$ cat config.mk
export PLATFORM = asap7
export DESIGN_NAME = mem_port_master_flat
export DESIGN_NICKNAME = d
export VERILOG_FILES = /design/src/rtl/mem_port_pkg.sv /design/src/rtl/mem_port_master_if.sv /design/src/rtl/mem_rsp_fifo.sv /design/src/rtl/mem_port_master.sv /design/src/flat_wrapper.sv
export SDC_FILE = /design/constraint.sdc
export NUM_CORES = 1
export LEC_CHECK = 0
export CAP_MARGIN = 20
export CORE_MARGIN = 1
export CORE_UTILIZATION = 55
export CORNER = TC
export DETAILED_ROUTE_END_ITERATION = 6
export DONT_BUFFER_PORTS = 1
export PLACE_DENSITY = 0.73
export RECOVER_POWER = 100
export SYNTH_ARGS = -nofsm -noshare
export SYNTH_HDL_FRONTEND = slang
export SYNTH_HIERARCHICAL = 1
export SYNTH_MINIMUM_KEEP_SIZE = 0
export SYNTH_SLANG_ARGS = --single-unit
$ cat constraint.sdc
# times in ps, capacitances in fF
create_clock -name clk -period 320 [get_ports clk]
set_clock_uncertainty 10 [all_clocks]
set_input_delay 48 -clock clk [delete_from_list [all_inputs] [get_ports clk]]
set_output_delay 48 -clock clk [all_outputs]
set_load 10 [all_outputs]
$ cat src/rtl/mem_port_pkg.sv
// mem_port_pkg: shared FSM states, bank decode and response type for mem_port_master
package mem_port_pkg;
  localparam int RSP_DATA_W = 12;
  typedef enum logic [1:0] {ACTIVE = 2'd0, DRAIN = 2'd1, IDLE = 2'd2} state_e;
  typedef struct packed {
    logic [1:0]            bank;
    logic [RSP_DATA_W-1:0] data;
  } rsp_t;
  function automatic logic [1:0] bank_of(input logic [31:0] addr, input int unsigned aw);
    return addr[aw-1 -: 2];
  endfunction
endpackage

$ cat src/rtl/mem_port_master_if.sv
// mem_port_master_if: client command/response, memory port and control signals of one port master
interface mem_port_master_if #(
  parameter int DATA_W = 12,
  parameter int ADDR_W = 8
);
  logic              i_req_valid;
  logic              o_req_ready;
  logic              i_req_we;
  logic [ADDR_W-1:0] i_req_addr;
  logic [DATA_W-1:0] i_req_wdata;
  logic              o_mem_en;
  logic              o_mem_we;
  logic [ADDR_W-1:0] o_mem_addr;
  logic [DATA_W-1:0] o_mem_wdata;
  logic [DATA_W-1:0] i_mem_rdata;
  logic              o_rsp_valid;
  logic              i_rsp_ready;
  logic [DATA_W-1:0] o_rsp_data;
  logic [1:0]        o_rsp_bank;
  logic              o_wr_done;
  logic              i_flush;
  logic              o_idle;
  modport master (
    input  i_req_valid, i_req_we, i_req_addr, i_req_wdata, i_mem_rdata, i_rsp_ready, i_flush,
    output o_req_ready, o_mem_en, o_mem_we, o_mem_addr, o_mem_wdata, o_rsp_valid, o_rsp_data,
           o_rsp_bank, o_wr_done, o_idle
  );
  modport slave (
    output i_req_valid, i_req_we, i_req_addr, i_req_wdata, i_mem_rdata, i_rsp_ready, i_flush,
    input  o_req_ready, o_mem_en, o_mem_we, o_mem_addr, o_mem_wdata, o_rsp_valid, o_rsp_data,
           o_rsp_bank, o_wr_done, o_idle
  );
endinterface

$ cat src/rtl/mem_rsp_fifo.sv
// mem_rsp_fifo: synchronous show-ahead FIFO with occupancy count
module mem_rsp_fifo #(
  parameter int W = 14,
  parameter int DEPTH = 4,
  localparam int AW = $clog2(DEPTH)
) (
  input  logic          clk,
  input  logic          rst_n,
  input  logic          push_i,
  input  logic [W-1:0]  din_i,
  input  logic          pop_i,
  output logic [W-1:0]  dout_o,
  output logic [AW:0]   count_o
);
  logic [W-1:0]  mem_q [DEPTH];
  logic [AW-1:0] wp_q, rp_q;
  always_ff @(posedge clk or negedge rst_n)
    if (!rst_n) begin
      for (int i = 0; i < DEPTH; i++) mem_q[i] <= '0;
      wp_q    <= '0;
      rp_q    <= '0;
      count_o <= '0;
    end else begin
      if (push_i) mem_q[wp_q] <= din_i;
      if (push_i) wp_q <= wp_q + AW'(1);
      if (pop_i) rp_q <= rp_q + AW'(1);
      count_o <= count_o + (AW+1)'(push_i) - (AW+1)'(pop_i);
    end
  assign dout_o = mem_q[rp_q];
endmodule

$ cat src/rtl/mem_port_master.sv
// mem_port_master: drives one memory port, tracks reads, buffers responses; MPM_PERF_CNT_EN adds perf counters
module mem_port_master
  import mem_port_pkg::*;
#(
  parameter int DATA_W     = 12,
  parameter int ADDR_W     = 8,
  parameter int RD_LATENCY = 1,
  parameter int WR_LATENCY = 1,
  parameter int FIFO_DEPTH = 4
) (
  input logic clk,
  input logic rst_n,
  mem_port_master_if.master bus
`ifdef MPM_PERF_CNT_EN
  ,
  output logic [15:0] o_rd_cnt,
  output logic [15:0] o_wr_cnt,
  output logic [15:0] o_stall_cnt
`endif
);
  localparam int CW = $clog2(FIFO_DEPTH);
  localparam logic [1:0] S_ACTIVE = ACTIVE;
  localparam logic [1:0] S_DRAIN  = DRAIN;
  localparam logic [1:0] S_IDLE   = IDLE;
  logic [1:0]        state_q, state_d;
  logic              alive_q, idle_q, wr_done_q, mem_en_q, mem_we_q;
  logic [ADDR_W-1:0] mem_addr_q;
  logic [DATA_W-1:0] mem_wdata_q;
  logic [RD_LATENCY-1:0] rv_q;
  logic [1:0]        rb_q [RD_LATENCY];
  logic [WR_LATENCY:0] wv_q;
  logic [ADDR_W-1:0] wa_q [WR_LATENCY+1];
  logic [CW:0]       count;
  logic [DATA_W+1:0] fifo_dout;
  logic [15:0]       occ;
  logic              hazard, drained, acc, pop;
  // occupancy = buffered responses plus every read not yet pushed
  always_comb begin
    occ = 16'(count) + 16'(mem_en_q & ~mem_we_q);
    for (int i = 0; i < RD_LATENCY; i++) occ = occ + 16'(rv_q[i]);
    hazard = 1'b0;
    for (int i = 0; i <= WR_LATENCY; i++)
      hazard = hazard | (wv_q[i] & ~bus.i_req_we & (wa_q[i] == bus.i_req_addr));
  end
  assign drained         = !mem_en_q && !(|rv_q) && !(|wv_q) && count == '0;
  assign bus.o_req_ready = alive_q && state_q == S_ACTIVE && occ < 16'(FIFO_DEPTH) && !hazard;
  assign acc             = bus.i_req_valid & bus.o_req_ready;
  assign bus.o_rsp_valid = count != '0;
  assign pop             = bus.o_rsp_valid & bus.i_rsp_ready;
  assign state_d = state_q == S_ACTIVE ? (bus.i_flush ? S_DRAIN : S_ACTIVE) :
                   state_q == S_DRAIN  ? (drained ? S_IDLE : S_DRAIN) :
                   (bus.i_flush ? S_IDLE : S_ACTIVE);
  always_ff @(posedge clk or negedge rst_n)
    if (!rst_n) begin
      state_q     <= S_ACTIVE;
      alive_q     <= 1'b0;
      idle_q      <= 1'b0;
      wr_done_q   <= 1'b0;
      mem_en_q    <= 1'b0;
      mem_we_q    <= 1'b0;
      mem_addr_q  <= '0;
      mem_wdata_q <= '0;
      rv_q        <= '0;
      wv_q        <= '0;
      for (int i = 0; i < RD_LATENCY; i++) rb_q[i] <= '0;
      for (int i = 0; i <= WR_LATENCY; i++) wa_q[i] <= '0;
    end else begin
      state_q   <= state_d;
      alive_q   <= 1'b1;
      idle_q    <= drained && state_q != S_DRAIN;
      wr_done_q <= wv_q[WR_LATENCY];
      mem_en_q  <= acc;
      mem_we_q  <= acc & bus.i_req_we;
      if (acc) mem_addr_q <= bus.i_req_addr;
      if (acc) mem_wdata_q <= bus.i_req_wdata;
      rv_q[0] <= mem_en_q & ~mem_we_q;
      rb_q[0] <= bank_of(32'(mem_addr_q), ADDR_W);
      for (int i = 1; i < RD_LATENCY; i++) begin
        rv_q[i] <= rv_q[i-1];
        rb_q[i] <= rb_q[i-1];
      end
      wv_q[0] <= acc & bus.i_req_we;
      wa_q[0] <= bus.i_req_addr;
      for (int i = 1; i <= WR_LATENCY; i++) begin
        wv_q[i] <= wv_q[i-1];
        wa_q[i] <= wa_q[i-1];
      end
    end
  mem_rsp_fifo #(.W(DATA_W + 2), .DEPTH(FIFO_DEPTH)) u_fifo (
    .clk     (clk),
    .rst_n   (rst_n),
    .push_i  (rv_q[RD_LATENCY-1]),
    .din_i   ({rb_q[RD_LATENCY-1], bus.i_mem_rdata}),
    .pop_i   (pop),
    .dout_o  (fifo_dout),
    .count_o (count)
  );
  assign bus.o_mem_en    = mem_en_q;
  assign bus.o_mem_we    = mem_we_q;
  assign bus.o_mem_addr  = mem_addr_q;
  assign bus.o_mem_wdata = mem_wdata_q;
  assign bus.o_rsp_data  = fifo_dout[DATA_W-1:0];
  assign bus.o_rsp_bank  = fifo_dout[DATA_W+1:DATA_W];
  assign bus.o_wr_done   = wr_done_q;
  assign bus.o_idle      = idle_q;
`ifdef MPM_PERF_CNT_EN
  logic [15:0] rd_cnt_q, wr_cnt_q, stall_cnt_q;
  always_ff @(posedge clk or negedge rst_n)
    if (!rst_n) begin
      rd_cnt_q    <= '0;
      wr_cnt_q    <= '0;
      stall_cnt_q <= '0;
    end else begin
      if (acc && !bus.i_req_we && rd_cnt_q != 16'hFFFF) rd_cnt_q <= rd_cnt_q + 16'd1;
      if (acc && bus.i_req_we && wr_cnt_q != 16'hFFFF) wr_cnt_q <= wr_cnt_q + 16'd1;
      if (bus.i_req_valid && !bus.o_req_ready && stall_cnt_q != 16'hFFFF) stall_cnt_q <= stall_cnt_q + 16'd1;
    end
  assign o_rd_cnt    = rd_cnt_q;
  assign o_wr_cnt    = wr_cnt_q;
  assign o_stall_cnt = stall_cnt_q;
`endif
endmodule

$ cat src/flat_wrapper.sv
// flat-port wrapper written by rule: the top's interface ports become plain ports
module mem_port_master_flat import mem_port_pkg::*;
#(
  parameter int DATA_W     = 12,
  parameter int ADDR_W     = 8,
  parameter int RD_LATENCY = 1,
  parameter int WR_LATENCY = 1,
  parameter int FIFO_DEPTH = 4
)
  (clk, rst_n, bus_i_req_valid, bus_i_req_we, bus_i_req_addr, bus_i_req_wdata, bus_i_mem_rdata, bus_i_rsp_ready, bus_i_flush, bus_o_req_ready, bus_o_mem_en, bus_o_mem_we, bus_o_mem_addr, bus_o_mem_wdata, bus_o_rsp_valid, bus_o_rsp_data, bus_o_rsp_bank, bus_o_wr_done, bus_o_idle);
  mem_port_master_if #(.DATA_W(DATA_W), .ADDR_W(ADDR_W)) bus_i ();
  input logic clk;
  input logic rst_n;
  input wire logic [$bits(bus_i.i_req_valid)-1:0] bus_i_req_valid;
  input wire logic [$bits(bus_i.i_req_we)-1:0] bus_i_req_we;
  input wire logic [$bits(bus_i.i_req_addr)-1:0] bus_i_req_addr;
  input wire logic [$bits(bus_i.i_req_wdata)-1:0] bus_i_req_wdata;
  input wire logic [$bits(bus_i.i_mem_rdata)-1:0] bus_i_mem_rdata;
  input wire logic [$bits(bus_i.i_rsp_ready)-1:0] bus_i_rsp_ready;
  input wire logic [$bits(bus_i.i_flush)-1:0] bus_i_flush;
  output wire logic [$bits(bus_i.o_req_ready)-1:0] bus_o_req_ready;
  output wire logic [$bits(bus_i.o_mem_en)-1:0] bus_o_mem_en;
  output wire logic [$bits(bus_i.o_mem_we)-1:0] bus_o_mem_we;
  output wire logic [$bits(bus_i.o_mem_addr)-1:0] bus_o_mem_addr;
  output wire logic [$bits(bus_i.o_mem_wdata)-1:0] bus_o_mem_wdata;
  output wire logic [$bits(bus_i.o_rsp_valid)-1:0] bus_o_rsp_valid;
  output wire logic [$bits(bus_i.o_rsp_data)-1:0] bus_o_rsp_data;
  output wire logic [$bits(bus_i.o_rsp_bank)-1:0] bus_o_rsp_bank;
  output wire logic [$bits(bus_i.o_wr_done)-1:0] bus_o_wr_done;
  output wire logic [$bits(bus_i.o_idle)-1:0] bus_o_idle;
  assign bus_i.i_req_valid = bus_i_req_valid;
  assign bus_i.i_req_we = bus_i_req_we;
  assign bus_i.i_req_addr = bus_i_req_addr;
  assign bus_i.i_req_wdata = bus_i_req_wdata;
  assign bus_i.i_mem_rdata = bus_i_mem_rdata;
  assign bus_i.i_rsp_ready = bus_i_rsp_ready;
  assign bus_i.i_flush = bus_i_flush;
  assign bus_o_req_ready = bus_i.o_req_ready;
  assign bus_o_mem_en = bus_i.o_mem_en;
  assign bus_o_mem_we = bus_i.o_mem_we;
  assign bus_o_mem_addr = bus_i.o_mem_addr;
  assign bus_o_mem_wdata = bus_i.o_mem_wdata;
  assign bus_o_rsp_valid = bus_i.o_rsp_valid;
  assign bus_o_rsp_data = bus_i.o_rsp_data;
  assign bus_o_rsp_bank = bus_i.o_rsp_bank;
  assign bus_o_wr_done = bus_i.o_wr_done;
  assign bus_o_idle = bus_i.o_idle;
  mem_port_master #(.DATA_W(DATA_W), .ADDR_W(ADDR_W), .RD_LATENCY(RD_LATENCY), .WR_LATENCY(WR_LATENCY), .FIFO_DEPTH(FIFO_DEPTH)) u_core (.clk(clk), .rst_n(rst_n), .bus(bus_i));
endmodule
==> results of run 1 <==
## where the power goes
part / internal [mW] / switching [mW]
registers: 0.591 / 0.0953
logic: 0.534 / 0.744
clock network: 0.120 / 0.129
total: 1.24 / 0.968
## worst max-delay path, stage by stage, from the launching register on
cell and delay (ps):
DFFASRHQNx1 65, XOR2x1 24, AND4x1 31, AND5x1 44, AOI211x1 18, AND2x4 37
## metal layers
| metal | up-vias | share of wire | track usage |
|---|---|---|---|
| M4 | 54 | 0.12 | 0.0344 |
| M2 | 3080 | 0.33 | 0.226 |
| M6 | 0 | 0 | 0 |
| M3 | 463 | 0.52 | 0.225 |
| M1 | 2010 | - | - |
| M5 | 0 | 0.034 | 0.0329 |
| M7 | - | 0 | 0 |
## flip-flops by register name, indices dropped and copies added, names as in the netlist, 2 cells and up
register                cells
u_core/bus.o_mem_addr       8
u_core/bus.o_mem_wdata     12
u_core/rb_q                 2
u_core/state_q              2
u_core/u_fifo/count_o       3
u_core/u_fifo/mem_q        56
u_core/u_fifo/rp_q          2
u_core/u_fifo/wp_q          2
u_core/wa_q                16
u_core/wv_q                 2
## area by class of cell
type | instances | area [µm²]
Sequential cell | 110 | 41.7
Fill cell | 661 | 40.7
Tap cell | 86 | 2.51
Clock buffer | 15 | 2.03
Multi-Input combinational cell | 280 | 28.8
Tie cell | 111 | 4.86
Inverter | 91 | 4.05
Timing Repair Buffer | 135 | 12.0
Clock inverter | 1 | 0.0729
## kinds of logic (layout without fill, tap and decap cells)
group                      count (synthesis)  count (layout)  synth area share
AOI/OAI and AO/OA                        132             132             0.172
and+or+nand+nor                          127             128             0.153
buffers and inverters                    123             242            0.0904
DFF                                      110             110             0.541
xor gates and xnor gates                  18              18            0.0386
adders and majority gates                  2               2           0.00435
other                                      2             111           0.00113
## timing repair
item,CTS,global route
pin swaps,7,5
hold endpoints to repair,178,24
setup endpoints to repair,15,33
hold buffers,82,11
cloned,4,1
setup buffers,5,0
## synth_stat cells (6+ instances only)
master,number,area share
XOR2x1,6,0.014
OA211x2,14,0.021
OR4x1,15,0.020
AO21x2,6,0.0079
OR3x1,19,0.022
AND3x1,19,0.022
OA21x2,45,0.060
DFFASRHQNx1,110,0.54
XNOR2x2,10,0.021
AO21x1,54,0.061
AND2x2,6,0.0068
NOR2x1,17,0.019
INVx1,89,0.051
NAND2x1,27,0.031
BUFx3,12,0.014
BUFx2,15,0.014
AND4x1,15,0.020
## stage by stage
step	setup slack (ps)	hold WS [ps]
3_3_place_gp	16.3	19.6
4_1_cts	-28.0	0.722
6_report	-25.4	3.30
2_1_floorplan	-9.39	16.8
5_1_grt	-36.7	-0.0510
3_5_place_dp	13.2	19.3
## worst min path at each step
stage	from	to	slack [ps]	cells past startpoint
after floorplan	rst_n	u_core/alive_q	17	0
after global placement	rst_n	u_core/u_fifo/mem_q[48]	20	0
after detailed placement	rst_n	u_core/u_fifo/mem_q[34]	19	0
after CTS	bus_i_mem_rdata[5]	u_core/u_fifo/mem_q[5]	0.7	2
after global routing	bus_i_req_wdata[0]	u_core/bus.o_mem_wdata[0]	-0.05	3
final	bus_i_mem_rdata[9]	u_core/u_fifo/mem_q[9]	3	2
==> metrics.txt, run 1 <==
global-route wire length before repair=2600 µm; largest net degree at the start of global routing=111; GRT overflow=0; Final setup violation count=16; Syn Inst Count=514; Via density=6.76; crit share post-route=1.08; via count=5607; Fin. Hold Viols=0; first element of the critical path=u_core/wa_q[6]; Async SR Flop Fraction=1.00; post-DP HPWL=992 µm; fin crit period=345 ps; register area share after synthesis=0.541; commonest non-fill, non-tap cell in the layout=TIEHIx1; Worst Path Max Fanout=2; gr usage total=0.106; Antenna Cells=0; wl on M2=553 µm; Max Freq=2900 MHz; Setup WS post-layout=-25.4 ps; post-layout utilization of the core=0.702; routed wire length=1670 µm; routed wl M3=864 µm; clk sinks=110; WP data arrival=287 ps; reg2reg end=u_core/state_q[1]; FF-to-FF path depth=7; RSZ-0062 raised after global routing=true; Post-Layout Inst Area=96.0 µm²; core area=137 µm²; most frequent cells in the layout=TIEHIx1, DFFASRHQNx1, BUFx2; WP data required=262 ps; CTS clock-pin slew for the worst setup and hold paths=31 ps; worst slew pin tran=535 ps; DRT iter0 DRCs=181; synth-to-layout area growth=24.6%; CTS Root Cell=BUFx4; failing checks=capacitance limit, slew limit, setup timing; max_cap viols=1; Residual DRC=0; R2R Setup Slk=-0.8 ps; Non-Filler Instances=829; YS warnings=34; Leakage=64.4 nW; worst skew pair latency=67 ps; max-slew violations=111; M4 routed WL=196 µm; flops & latches, synth=110; pwr dens=23000 nW/µm²; htree depth=3; die height=13.8 µm; setup tns final=-253 ps; IO Count=78; die extent in x=13.8 µm; full die area=191 µm²; CP Capture Point=bus_o_req_ready; vias in the first global route=5231; dpl cell area=85.1 µm²; Num CTS Buffers=9; CTS Buffer Depth=2; share of cells above drive strength 1=0.341; Initial Util=0.564; GPL Wtd Cong=0.533; layout net count=777; std cell rows=43; Mapped Area=77.1 µm²; Slew Limit Headroom=-0.672; crit end category=output port; r2r startpoint=u_core/u_fifo/count_o[1]; total power=2.21 mW; wire per inst=2.02 µm; port buffer count=0; synth unique cells=36; outcome=finished, violations left; syn_area_per_cell=0.150 µm²; Top FF cell, synth=DFFASRHQNx1; DP Cell Count=710; Hold Crit Class=in2reg; drt pass-1 iters=3; TritonCTS clock tree=built; crit path kind=reg2out; post-detailed-route count of antenna-violating nets=0; Peak supply drop=0.00848 V; CP Launch Type=flip-flop
Note: power is estimated with default switching activity, not from simulation.
==> inputs of run 2 (changes only) <==
- CORE_UTILIZATION: 55 -> 53
- CTS_CLUSTER_DIAMETER: default -> 50
- PLACE_DENSITY: 0.73 -> 0.71
==> metrics.txt, run 2 (synthesized netlist as in run 1, its figures left out) <==
outcome=finished, violations left; failing checks=slew limit, setup timing; share of cells above drive strength 1=0.338; cell count along the critical path=5; layout net count=781; RSZ-0062 raised after global routing=true; largest net degree at the start of global routing=111; Initial Util=0.541; cell breakdown of the critical path=XOR2x1, AND4x1, AND5x1, AOI211x1, AND2x4; Leakage=64.3 nW; std cell rows=44; worst skew pair latency=67 ps; core area=142 µm²; max_cap viols=0; worst slew pin tran=397 ps; GRT overflow=0; post-DP HPWL=1010 µm; WP data required=262 ps; fin crit period=345 ps; Setup WS post-layout=-25.5 ps; Via density=6.72; routed wire length=1710 µm; IO Count=78; wire per inst=2.04 µm; max-slew violations=85; reg2reg end=u_core/bus.o_mem_addr[4]; Antenna Cells=0; crit end category=output port; synth-to-layout area growth=24.4%; gr usage total=0.105; Hold Crit Class=in2reg; Largest Register=u_core/u_fifo/mem_q; commonest non-fill, non-tap cell in the layout=TIEHIx1; Largest register FFs=56; global-route wire length before repair=2620 µm; total power=2.18 mW; Final setup violation count=18; Residual DRC=0; CTS Buffer Depth=2; CTS Root Cell=BUFx4; CP Buf/Inv Count=0; Top delay family on crit path=simple AND/OR/NAND/NOR gates; r2r startpoint=u_core/wa_q[9]; port buffer count=0; htree depth=3; most frequent cells in the layout=TIEHIx1, DFFASRHQNx1, BUFx2; Fin. Hold Viols=0; drt pass-1 iters=4; vias in the first global route=5288; R2R Setup Slk=-0.3 ps; GPL Wtd Cong=0.556; die extent in x=14.1 µm; Peak supply drop=0.00563 V; WP data arrival=287 ps; TritonCTS clock tree=built; pwr dens=22700 nW/µm²; DRT iter0 DRCs=83; Non-Filler Instances=834; Max Freq=2890 MHz; max incr delay on CP=66 ps; crit share post-route=1.08; crit path kind=reg2out; first element of the critical path=u_core/wa_q[6]; CTS clock-pin slew for the worst setup and hold paths=31 ps; die height=14.1 µm; via count=5606; worst slack at placement=3.94 ps; CP Capture Point=bus_o_req_ready; CP max-delay cell=DFFASRHQNx1; Worst Path Max Fanout=2; FF-to-FF path depth=6; CP Launch Type=flip-flop; Slew Limit Headroom=-0.241; post-detailed-route count of antenna-violating nets=0; DP Cell Count=714; full die area=198 µm²; Num CTS Buffers=9; clk sinks=110; final hold slack=3.35 ps
-- run 2: cell types whose count changed in the layout (fill, tap and decap cells not counted), sizes merged --
| cell | previous run | this run |
|---|---|---|
| BUF | 150 | 149 |
| INV | 92 | 96 |
-- run 2: power breakdown --
part / internal (mW) / switching, mW / total (mW)
clock network: 0.0693 / 0.135 / 0.205
logic: 0.549 / 0.737 / 1.29
registers: 0.590 / 0.0997 / 0.690
total: 1.21 / 0.972 / 2.18
-- run 2: worst min-delay path by stage --
| stage | cells after the start | from | slack [ps] | end |
|---|---|---|---|---|
| final | 2 | bus_i_mem_rdata[1] | 3 | u_core/u_fifo/mem_q[1] |
| after global routing | 2 | bus_i_mem_rdata[11] | 0.1 | u_core/u_fifo/mem_q[11] |
| after CTS | 3 | bus_i_req_addr[2] | 0.4 | u_core/wa_q[10] |
| after detailed placement | 0 | rst_n | 19 | u_core/u_fifo/mem_q[48] |
| after global placement | 0 | rst_n | 19 | u_core/u_fifo/mem_q[48] |
| after floorplan | 0 | rst_n | 17 | u_core/alive_q |
-- run 2: final cells by class --
class,instances,area [µm²]
well taps,88,2.57
multi-input cells,280,28.5
fillers,725,46.6
clock buffers,10,1.09
tie cells,111,4.86
repair buffers,139,12.6
inverters,91,4.05
clock inverters,5,0.423
flip-flops and latches,110,41.7
-- run 2: layer usage --
metal | track usage | wire [µm] | up-vias | part of all wire
M1 | - | - | 2015 | -
M2 | 0.216 | 545 | 3118 | 0.32
M3 | 0.237 | 909 | 416 | 0.53
M4 | 0.0306 | 197 | 57 | 0.12
M5 | 0.0289 | 52 | 0 | 0.030
M6 | 0 | 0 | 0 | 0
M7 | 0 | 0 | - | 0
-- run 2: what timing repair did --
action / CTS / global route
hold buffers: 82 / 8
gates cloned: 5 / 1
pin swaps: 7 / 2
endpoints found under the setup margin: 16 / 37
setup buffers: 6 / 2
endpoints found under the hold margin: 178 / 32
-- run 2: through the flow --
step / instance area, µm² / setup TNS (ps) / util
after floorplan: 81.9 / -9.39 / -
after global placement: 85.5 / 0 / 0.601
after detailed placement: 85.5 / 0 / 0.601
after CTS: 95.1 / -236 / 0.667
after global routing: 95.9 / -449 / 0.673
final: 95.9 / -240 / 0.673
==> inputs of run 3 (changes only) <==
- ABC_AREA: default -> 1
==> metrics.txt, run 3 <==
outcome=finished, violations left; failing checks=capacitance limit, slew limit, setup timing; CTS Buffer Depth=2; Post-Layout Inst Area=113 µm²; GPL Wtd Cong=0.534; Yosys top cell area share=0.446; CTS clock-pin slew for the worst setup and hold paths=30 ps; Largest Register=u_core/u_fifo/mem_q; crit path kind=reg2out; fin crit period=331 ps; Sw Share=0.502; register area share after synthesis=0.446; Psw=1.24 mW; WP data arrival=273 ps; most frequent cell after synthesis=OAI21x1; clk sinks=110; Worst Path Max Fanout=2; Post-synth top cells=OAI21x1, INVx1, DFFASRHQNx1, NOR2x1; sequential share of power=0.290; largest area contributor in the netlist=DFFASRHQNx1; Async SR Flop Fraction=1.00; Antenna Cells=0; Fin. Hold Viols=0; YS warnings=34; Syn Inst Count=628; WP data required=262 ps; die height=15.3 µm; Non-Filler Instances=979; Int Power=1.23 mW; global-route wire length before repair=2870 µm; vias in the first global route=5805; Residual DRC=0; max-slew violations=111; die extent in x=15.3 µm; Max Freq=3020 MHz; syn_area_per_cell=0.149 µm²; worst slew pin tran=494 ps; via count=6081; combinational fraction of design power=0.619; core area=171 µm²; post-DP HPWL=1120 µm; Top FF cell, synth=DFFASRHQNx1; Slew Limit Headroom=-0.543; Clk pwr share=0.091; gr usage total=0.0979; post-layout utilization of the core=0.662; Hold Crit Class=in2reg; Num CTS Buffers=9; max_cap viols=1; drt pass-1 iters=4; Via density=6.21; Initial Util=0.545; full die area=233 µm²; total power=2.47 mW; Mapped Area=93.4 µm²; dpl cell area=100 µm²; GRT overflow=0; wire per inst=1.88 µm; post-detailed-route count of antenna-violating nets=0; commonest non-fill, non-tap cell in the layout=OAI21x1; worst skew pair latency=68 ps; routed wire length=1840 µm; largest net degree at the start of global routing=111; share of cells above drive strength 1=0.281; Largest register FFs=56; synth unique cells=33; CTS Root Cell=BUFx4; DP Cell Count=829; Peak supply drop=0.00656 V; htree depth=3; Leakage=75.7 nW; DRT iter0 DRCs=115; std cell rows=48; TritonCTS clock tree=built; flops & latches, synth=110; most frequent cells in the layout=OAI21x1, BUFx2, INVx1; port buffer count=0; synth top area cells=DFFASRHQNx1, OAI21x1, NOR2x1; layout net count=917; synth-to-layout area growth=21.4%; CP Launch Type=flip-flop; crit end category=output port; IO Count=78; Setup WS post-layout=-11.0 ps; Final setup violation count=17; crit share post-route=1.03; RSZ-0062 raised after global routing=true; pwr dens=21800 nW/µm²
[run 3: metal layers]
| metal | share of wire | wire, µm | track usage | vias to the layer above |
|---|---|---|---|---|
| M7 | 0 | 0 | 0 | - |
| M6 | 0 | 0 | 0 | 0 |
| M5 | 0.023 | 42 | 0.0243 | 0 |
| M4 | 0.10 | 183 | 0.0294 | 48 |
| M3 | 0.55 | 1010 | 0.215 | 346 |
| M2 | 0.33 | 604 | 0.207 | 3402 |
| M1 | - | - | - | 2285 |
[run 3: timing repair]
action	in CTS	in global routing
pin swaps	7	19
hold buffers	107	6
hold endpoints to repair	190	7
gates cloned	2	5
endpoints found under the setup margin	15	23
setup buffers	11	4
[run 3: kinds of logic after synthesis]
family          count (synthesis)  share of synthesized area
flops                         110                      0.446
xor+xnor                       24                     0.0425
simple gates                  178                      0.206
fa+ha+maj                       1                    0.00219
buf+inv                       159                      0.110
other cells                     2                   0.000936
compound gates                154                      0.192
[run 3: worst paths after layout]
check	from	endpoint	slack (ps)	cells after the start
max reg2reg	u_core/u_fifo/count_o[1]	u_core/bus.o_mem_wdata[4]	-3	11
min in group asynchronous	rst_n	u_core/bus.o_mem_addr[0]	112	3
min	bus_i_req_addr[7]	u_core/wa_q[15]	5	3
min reg2reg	u_core/wa_q[13]	u_core/wa_q[5]	44	1
max	u_core/wa_q[12]	bus_o_req_ready	-11	6
max in group asynchronous	rst_n	u_core/u_fifo/mem_q[2]	104	3
[run 3: critical path: stages (launching register included)]
cell	delay, ps
DFFASRHQNx1	71
XOR2x1	32
AND3x4	32
NAND3x2	20
INVx2	13
NOR2x2	13
BUFx6f	23
[run 3: cell type report]
class	count	area, µm²
repair buffers	164	14.8
flip-flops and latches	110	41.7
clock inverters	4	0.335
multi-input cells	357	41.4
well taps	96	2.80
repair inverters	2	0.233
fillers	840	58.0
tie cells	111	4.86
clock buffers	12	1.40
inverters	123	5.90
[run 3: stage by stage]
step / setup TNS (ps) / hold WS (ps) / setup WS, ps
6_report: -81.8 / 4.52 / -11.0
4_1_cts: -24.4 / 0.873 / -14.0
5_1_grt: -334 / 0.669 / -25.2
2_1_floorplan: -6.91 / 16.8 / -6.91
3_5_place_dp: 0 / 18.7 / 4.38
3_3_place_gp: 0 / 19.7 / 12.9
[run 3: power groups by stage]
stage               Clock [mW]  Sequential [mW]  Combinational, mW
floorplan                    0            0.713               1.21
global placement             0            0.728               1.36
detailed placement           0            0.731               1.37
CTS                      0.225            0.717               1.49
global route             0.237            0.726               1.59
finish                   0.224            0.717               1.53
